`src/rtl/opregister_sequencer.sv`:
```
// Drives an opregister through one load and a full sweep of operations,
// collecting every operation result into a packed vector per run.
module opregister_sequencer #(
    parameter int DATA_WIDTH  = 4,
    parameter int NUM_OPS     = 4,
    parameter int OPSEL_WIDTH = 2
) (
    input  logic                           i_w_clk,
    input  logic                           i_w_reset,
    input  logic                           i_w_start,
    input  logic [DATA_WIDTH-1:0]          i_w_operand,
    input  logic [DATA_WIDTH-1:0]          i_w_result,
    output logic [DATA_WIDTH-1:0]          o_w_data,
    output logic                           o_w_we,
    output logic                           o_w_oe,
    output logic [OPSEL_WIDTH-1:0]         o_w_opsel,
    output logic                           o_w_busy,
    output logic [NUM_OPS*DATA_WIDTH-1:0]  o_w_results,
    output logic                           o_w_valid,
    output logic [7:0]                     o_w_runs
);

    typedef enum logic [2:0] {
        S_IDLE,
        S_LOAD,
        S_SELECT,
        S_ENABLE,
        S_SAMPLE,
        S_DONE
    } state_t;

    localparam logic [OPSEL_WIDTH-1:0] LAST_OP = OPSEL_WIDTH'(NUM_OPS - 1);

    state_t                          state_q, state_d;
    logic [OPSEL_WIDTH-1:0]          k_q, k_d;
    logic [DATA_WIDTH-1:0]           data_q, data_d;
    logic [NUM_OPS*DATA_WIDTH-1:0]   results_q, results_d;
    logic [7:0]                      runs_q, runs_d;
    logic                            we_q, we_d;
    logic                            oe_q, oe_d;
    logic [OPSEL_WIDTH-1:0]          opsel_q, opsel_d;
    logic                            busy_q, busy_d;
    logic                            valid_q, valid_d;

    // Next state, datapath updates, and outputs decoded from the next state
    // so every output comes straight from a flop.
    always_comb begin
        state_d   = state_q;
        k_d       = k_q;
        data_d    = data_q;
        results_d = results_q;
        runs_d    = runs_q;
        unique case (state_q)
            S_IDLE: begin
                if (i_w_start) begin
                    data_d    = i_w_operand;
                    results_d = '0;
                    k_d       = '0;
                    state_d   = S_LOAD;
                end
            end
            S_LOAD:   state_d = S_SELECT;
            S_SELECT: state_d = S_ENABLE;
            S_ENABLE: state_d = S_SAMPLE;
            S_SAMPLE: begin
                for (int s = 0; s < NUM_OPS; s++) begin
                    if (k_q == OPSEL_WIDTH'(s)) begin
                        results_d[s*DATA_WIDTH +: DATA_WIDTH] = i_w_result;
                    end
                end
                if (k_q == LAST_OP) begin
                    runs_d  = runs_q + 8'd1;
                    state_d = S_DONE;
                end else begin
                    k_d     = k_q + 1'b1;
                    state_d = S_SELECT;
                end
            end
            S_DONE:   state_d = S_IDLE;
            default:  state_d = S_IDLE;
        endcase

        we_d    = (state_d == S_LOAD);
        oe_d    = (state_d == S_ENABLE) || (state_d == S_SAMPLE);
        busy_d  = (state_d != S_IDLE);
        valid_d = (state_d == S_DONE);
        if (state_d == S_LOAD) begin
            opsel_d = '0;
        end else if (state_d == S_SELECT) begin
            opsel_d = k_d;
        end else begin
            opsel_d = opsel_q;
        end
    end

    // State and registered outputs; reset aborts any run and clears all.
    always_ff @(posedge i_w_clk) begin
        if (i_w_reset) begin
            state_q   <= S_IDLE;
            k_q       <= '0;
            data_q    <= '0;
            results_q <= '0;
            runs_q    <= '0;
            we_q      <= 1'b0;
            oe_q      <= 1'b0;
            opsel_q   <= '0;
            busy_q    <= 1'b0;
            valid_q   <= 1'b0;
        end else begin
            state_q   <= state_d;
            k_q       <= k_d;
            data_q    <= data_d;
            results_q <= results_d;
            runs_q    <= runs_d;
            we_q      <= we_d;
            oe_q      <= oe_d;
            opsel_q   <= opsel_d;
            busy_q    <= busy_d;
            valid_q   <= valid_d;
        end
    end

    assign o_w_data    = data_q;
    assign o_w_we      = we_q;
    assign o_w_oe      = oe_q;
    assign o_w_opsel   = opsel_q;
    assign o_w_busy    = busy_q;
    assign o_w_results = results_q;
    assign o_w_valid   = valid_q;
    assign o_w_runs    = runs_q;

endmodule

```
`config.mk`:
```
export PLATFORM = ihp-sg13g2
export DESIGN_NAME = opregister_sequencer
export DESIGN_NICKNAME = d
export VERILOG_FILES = /design/src/rtl/opregister_sequencer.sv
export SDC_FILE = /design/constraint.sdc
export NUM_CORES = 1
export LEC_CHECK = 0
export ABC_AREA = 1
export BUFFER_PORTS_ARGS = -buffer_cell sg13g2_buf_4
export CAP_MARGIN = 0
export CORE_MARGIN = 18
export CORE_UTILIZATION = 53
export DETAILED_ROUTE_END_ITERATION = 10
export PLACE_DENSITY_LB_ADDON = 0.25
export SLEW_MARGIN = 30
export SYNTH_ARGS = -nofsm -noshare
export SYNTH_HDL_FRONTEND = slang
export SYNTH_SLANG_ARGS = --single-unit
```
`constraint.sdc`:
```
create_clock -name i_w_clk -period 1.36 [get_ports i_w_clk]
set_clock_uncertainty 0.1 [all_clocks]
set_input_delay 0.068 -clock i_w_clk [delete_from_list [all_inputs] [get_ports i_w_clk]]
set_output_delay 0.068 -clock i_w_clk [all_outputs]
set_load 0.02 [all_outputs]
```
Yosys cells after proc, flatten, opt, wreduce, memory -nomap -nowiden. Cells that the tools add are included.

Output and inout bits: 34. Input bits: 11. Bits in registers: 39.

Reductions and logical operators: 12. Add/subtract/negate cells: 2. Eq/ne operators: 17. Muxes and demuxes: 12.

Operators with widths (number): 16-bit one-hot mux with 2 select lines (1); 16-bit two-way mux (1); 4-bit two-way mux (4); 3-bit one-hot mux with 5 select lines (1); 3-bit by 2-bit equality test with 1-bit output, second input constant (4); 3-bit AND reduction (4); 2-bit inequality test, second input constant (5); 3-bit equality test, second input constant (3); 8-bit by 1-bit adder with 8-bit output, second input constant (1); 3-bit by 1-bit equality test with 1-bit output, second input constant (2); 3-bit two-way mux (2); 2-bit equality test, second input constant (2); 2-bit two-way mux (2); 2-bit one-hot mux with 2 select lines (1); 2-bit AND reduction (2); 3-bit zero test (1); 3-bit nonzero test (1); 2-bit by 1-bit adder with 2-bit output, second input constant (1); 2-bit by 1-bit equality test with 1-bit output, second input constant (1); 2-bit zero test (1); 2-bit nonzero test (1); 2-bit OR reduction (1); 1-bit logical OR (1).

Depth between registers and ports, before layout. Gate-level depths: netlist of run 1.

Depth after elaboration: 5. Gate-level depth with buffers: 8.

Least setup slack after synthesis of run 1. OpenSTA, ideal clock, no wires.

Path kind: reg-to-reg. Start: reg state_q[0]. End: reg runs_q[6] (netlist: o_w_runs[6]). Cell stages (with the launch flop): 7. Data required time: 1.141 ns. Setup slack: 0.286 ns. Path buffers: 0. Arrival: 0.855 ns. Cell sequence: dfrbpq_1 -> nor2_2 -> nand3_1 -> nor3_2 -> and2_1 -> nor2_1 -> nor2b_2.

Cells in the longest elaborated chain, start to end: 2.

RTL lines: from (decl) (line 34) `state_t state_q, state_d;`; from (signal assigned) (line 110) `state_q <= state_d;`; 3-bit equality test (line 53) `unique case (state_q)`; 2-bit AND reduction (no line); to (signal assigned) (line 114) `runs_q <= runs_d;`; to (decl) (line 38) `logic [7:0] runs_q, runs_d;`.

No other way between the ends. A chain may end at the register's enable or synchronous reset.

Final worst setup path of run 1.
Start: reg state_q[0]. End: reg data_q[3] (netlist: o_w_data[3]).

Cells in the longest elaborated chain, start to end: 2.

RTL lines: 3-bit zero test (line 53); 2-bit AND reduction (no line); to (signal assigned) (line 112) `data_q <= data_d;`; to (decl) (line 36) `logic [DATA_WIDTH-1:0] data_q, data_d;`.

No other way between the ends.

==> results of run 1 <==
-- cells by family (layout without fill, tap and decap cells) --
family,Yosys count,in the layout
AND/OR/NAND/NOR,94,94
other,1,39
flip-flops,39,39
AO/OA/AOI/OAI,30,30
buffers and inverters,33,99
-- through the flow --
stage	std cells	util	cell area, um2	hold WS (ns)
after global routing	301	0.754	4350	0.0194
after CTS	298	0.747	4310	0.0146
after global placement	282	0.707	4080	0.120
after floorplan	235	-	3420	0.0316
final	301	0.754	4350	0.0270
after detailed placement	282	0.707	4080	0.125
-- registers in the layout, indices dropped and copies added (netlist names) --
| name | cells |
|---|---|
| o_w_data | 4 |
| state_q | 3 |
| o_w_oe | 1 |
| o_w_busy | 1 |
| o_w_runs | 8 |
| o_w_opsel | 2 |
| o_w_results | 16 |
| o_w_we | 1 |
| o_w_valid | 1 |
| k_q | 2 |
-- layout make-up --
| class | instances | area, um2 | area share |
|---|---|---|---|
| Clock inverter | 1 | 5.44 | 0.00125 |
| Sequential cell | 39 | 1910 | 0.439 |
| Multi-Input combinational cell | 124 | 1040 | 0.238 |
| Clock buffer | 9 | 131 | 0.0300 |
| Timing Repair Buffer | 60 | 824 | 0.189 |
| Tie cell | 39 | 283 | 0.0651 |
| Inverter | 29 | 160 | 0.0367 |
-- worst min-delay path: stages --
cell,delay (ns)
buf_4,0.07
nand2_1,0.06
nand2_1,0.05
a21oi_1,0.07
-- power breakdown --
group	switching, mW	internal, mW
clock	0.240	0.244
combinational	0.187	0.155
sequential	0.0340	1.67
-- repair_timing --
action,4_1_cts,5_1_grt
setup buffers,0,3
hold buffers,6,0
setup endpoints to repair,0,14
hold endpoints to repair,10,0
-- path summary, 6_finish.rpt --
kind / startpoint / end / depth (start not counted)
worst min-delay path: i_w_start / k_q[1] / 4
worst max register to register: state_q[0] / o_w_data[3] / 7
worst min register to register: o_w_results[2] / o_w_results[2] / 2
worst max-delay path: state_q[0] / o_w_data[3] / 7
-- layer usage --
layer   wire length [um]  GRT usage  vias up
Metal4               107          0        0
Metal5                 0          0        -
Metal3              2240     0.0935       26
Metal1                 -          -      825
Metal2              3190      0.174      620
-- cells in the final DEF, fill, tap and decap left out --
cell           instances
buf_4                 55
dfrbpq_1              39
tiehi                 39
nor2_1                36
inv_1                 29
nand2_1               25
nor3_1                16
o21ai_1               15
a21oi_1               14
nand3_1                8
buf_1                  8
dlygate4sd3_1          6
nor2b_1                3
nor2_2                 1
inv_2                  1
nor3_2                 1
a21o_1                 1
nand2b_1               1
nand2b_2               1
and2_1                 1
nor2b_2                1
==> results_dict.tcl, run 1 <==
set metrics [dict create \
    grt_max_degree 9 \
    netlist_area_mm2 0.00314 \
    final_max_slew_viol_count 0 \
    first_iter_violations 49 \
    ioPinCount 45 \
    grt_usage 0.0643 \
    status "completed" \
    period_minus_slack_ns 1.19 \
    slew_headroom 0.916 \
    yosysTopAreaCell "dfrbpq_1" \
    clk_latency_ns 0.22 \
    worstPathMaxFanout 7 \
    cp_top_family "simple AND/OR/NAND/NOR gates" \
    yosysTopAreaCellShare 0.608 \
    yosys-mux-area-fraction 0 \
    cp-start-kind "register" \
    grt_pass1_vias 1463 \
    setup_tns_ns 0 \
    seq_area_frac_synth 0.608 \
    routed_wl_um 5530 \
    synth.distinct_cells 19 \
    clockBufferDepth 2 \
    wl_per_cell_um 18.4 \
    clkTransAtPathRegs_ns 0.04 \
    synth_area_leaders "dfrbpq_1, nor2_1, nand2_1" \
    route.vias.total 1471 \
    drcViolationCount 0 \
    drive_gt1_frac 0.199 \
    cts_buffers 9 \
    drtAntennaViolNets 0 \
    worstMarginPinSlew_ns 0.211 \
    min_path_type "in2reg" \
    synth_xor_area_frac 0 \
    yosys-top-cells-count "dfrbpq_1, nor2_1, inv_1" \
    cpPeakStageDelay_ns 0.22 \
    row_count 20 \
    antenna_found_initial 0 \
    synthToLayoutAreaGrowth_pct 38.4 \
    synth_compound_area_frac 0.0878 \
    clock.fmax_ghz 0.841 \
    ys.flop_type "dfrbpq_1" \
    cp_slowest_cell "dfrbpq_1" \
    cts_tree "built" \
    crit_chain "nor2_2, nand3_1, buf_4, buf_1, nor2_1, nand2_1, o21ai_1" \
    io_buffers 44 \
    synthCells 197 \
    core_mm2 0.00577 \
    synth_area_per_cell_um2 16.0 \
    crit_arrival_ns 1.18 \
    setup_viol 0 \
    start_util 0.545 \
    synth_comb_area_leader "simple AND/OR/NAND/NOR gates" \
    place_hpwl_um 4260 \
    yosysMostFrequentCell "dfrbpq_1" \
    crit_type "reg2reg" \
    cts_root_buf "buf_4" \
    pre_cts_slack_ns 0.101 \
    synth-simple-area-share 0.242 \
    finalCritPeriodShare 0.874 \
    cts.sinks 39 \
    rrSetupSlack_ns 0.17 \
    first_pass_iters 4 \
    finalHoldViolCount 0 \
    leakagePower_nw 113 \
    gp_congestion 0.462 \
    fp.dieW_um 113 \
    worst_slack_ns 0.171 \
    synth_warnings 1 \
    ir_drop_uv 8430 \
    grt_pass1_wl_um 8750 \
    nets 313 \
    fillers 277 \
    cellPowerDensity_mw_per_mm2 582 \
    grt_overflow 0 \
    critPathBufInv 2 \
    n_antenna_cell 0 \
    htreeDepth 3 \
    critPathCaptureType "register" \
    vias_per_cell 4.89 \
    n_tap_cell 0 \
    rsz0062_at_grt "false" \
    drv_cap 0 \
    die_y_um 113 \
    ys_ff_latch 39 \
    post_cts_resized 0 \
    fin_total_pwr_mw 2.53 \
    drv_fanout 0 \
    crit_required_ns 1.35 \
    die-area_mm2 0.0128 \
]
No activity file was read; power rests on OpenSTA's default activity.
==> run 2: changes to the inputs <==
--- a/config.mk
+++ b/config.mk
@@ -8,7 +8,6 @@
 export ABC_AREA = 1
 export BUFFER_PORTS_ARGS = -buffer_cell sg13g2_buf_4
 export CAP_MARGIN = 0
-export CORE_MARGIN = 18
 export CORE_UTILIZATION = 53
 export DETAILED_ROUTE_END_ITERATION = 10
 export PLACE_DENSITY_LB_ADDON = 0.25
==> run 2 against run 1 <==
Effect of this change: non-clock buffer count did not move; sequential share of layout area rose by 0.073 points; hold slack worse by 0.016 ns; count of clock-buffer cells in the layout unchanged; total power decreased by 0.58%; via count shrank 0.34%; fmax down 4.5%; register-to-register slack got worse by 0.06 ns; die area is 1.8% lower.
==> results_dict.tcl, run 2 (same netlist as run 1, synthesis figures left out) <==
set metrics [dict create \
    n_antenna_cell 0 \
    grt_max_degree 9 \
    cellPowerDensity_mw_per_mm2 579 \
    drive_gt1_frac 0.196 \
    critPathCaptureType "register" \
    period_minus_slack_ns 1.25 \
    pre_cts_slack_ns 0.101 \
    cts_tree "built" \
    fin_util 0.753 \
    design_area_mm2 0.00434 \
    min_path_type "in2reg" \
    vias_per_cell 4.87 \
    place_hpwl_um 4280 \
    worstPathMaxFanout 6 \
    finalHoldViolCount 0 \
    wl_per_cell_um 18.1 \
    gp_congestion 0.463 \
    grt_pass1_wl_um 8860 \
    n_tap_cell 0 \
    setup_tns_ns 0 \
    final_common_cell "buf_4" \
    clk_latency_ns 0.22 \
    crit_type "reg2reg" \
    drcViolationCount 0 \
    status "completed" \
    crit_start "state_q[2]" \
    leakagePower_nw 115 \
    die-area_mm2 0.0125 \
    placed_area_mm2 0.00409 \
    grt_usage 0.0655 \
    r2r_start "state_q[2]" \
    grt_overflow 0 \
    ioPinCount 45 \
    first_pass_iters 4 \
    hold_start "i_w_start" \
    slew_headroom 0.902 \
    first_iter_violations 63 \
    io_buffers 44 \
    die_y_um 112 \
    antenna_found_initial 0 \
    setup_viol 0 \
    ir_drop_uv 8110 \
    row_count 20 \
    route.vias.total 1466 \
    fp.dieW_um 112 \
    grt_pass1_vias 1480 \
    post_cts_resized 0 \
    worst_slack_ns 0.115 \
    clkTransAtPathRegs_ns 0.04 \
    wl_metal4_um 67 \
    core_mm2 0.00577 \
    rsz0062_at_grt "false" \
    drv_fanout 0 \
    wirelength_metal2_um 3140 \
    crit_required_ns 1.36 \
    largest_reg_flops 16 \
    routed_wl_um 5450 \
    clock.fmax_ghz 0.803 \
    cts_buffers 9 \
    start_util 0.545 \
    cts.sinks 39 \
    synthToLayoutAreaGrowth_pct 38.2 \
    cts_root_buf "buf_4" \
    drtAntennaViolNets 0 \
    crit_arrival_ns 1.25 \
    finalCritPeriodShare 0.916 \
    cp-start-kind "register" \
    fillers 270 \
    nets 313 \
    final_max_slew_viol_count 0 \
    clockBufferDepth 2 \
    fin_total_pwr_mw 2.51 \
    worstMarginPinSlew_ns 0.247 \
    htreeDepth 3 \
    routed-wl-metal3_um 2240 \
    final_cell_mix "buf_4, dfrbpq_1, tiehi, nor2_1, inv_1" \
    drv_cap 0 \
]
-- run 2: changes by cell type in the layout (fill, tap and decap cells not counted) --
cell	before	now
buf_1	8	9
buf_4	55	54
-- run 2: stage by stage --
stage	hold WS, ns	std cells
2_1_floorplan	0.0316	235
3_3_place_gp	0.122	283
3_5_place_dp	0.121	283
4_1_cts	0.00982	299
5_1_grt	0.0198	301
6_report	0.0107	301
-- run 2: layout make-up --
cell class              count  area (um2)  share of cell area
flip-flops and latches     39        1910               0.440
multi-input cells         124        1040               0.239
repair buffers             60         816               0.188
tie cells                  39         283              0.0652
inverters                  29         160              0.0368
clock buffers               9         131              0.0301
clock inverters             1        5.44             0.00125
-- run 2: report_power, final --
group | internal [mW] | switching (mW)
registers | 1.67 | 0.0331
clock network | 0.244 | 0.232
logic | 0.152 | 0.184
-- run 2: final timing paths --
kind,end,slack [ns],cells after the start
worst min-delay path,k_q[1],0.01,4
worst min register to register,o_w_results[13],0.19,2
worst max register to register,o_w_results[7],0.11,7
worst max-delay path,o_w_results[7],0.11,7
-- run 2: routing by layer --
layer,global-route usage,part of all wire
Metal5,0,0
Metal4,0,0.012
Metal3,0.100,0.41
Metal2,0.171,0.58
-- run 2: critical path: stages (launching register included) --
cell and delay, ns:
dfrbpq_1 0.22, inv_1 0.08, nor3_1 0.22, nand3_1 0.17
nand2_1 0.15, inv_1 0.08, nor2_1 0.06, nor3_1 0.04
-- run 2: what timing repair did --
| action | in CTS | in global routing |
|---|---|---|
| endpoints found under the hold margin | 11 | 0 |
| setup buffers | 0 | 2 |
| hold buffers | 6 | 0 |
| setup endpoints to repair | 0 | 4 |
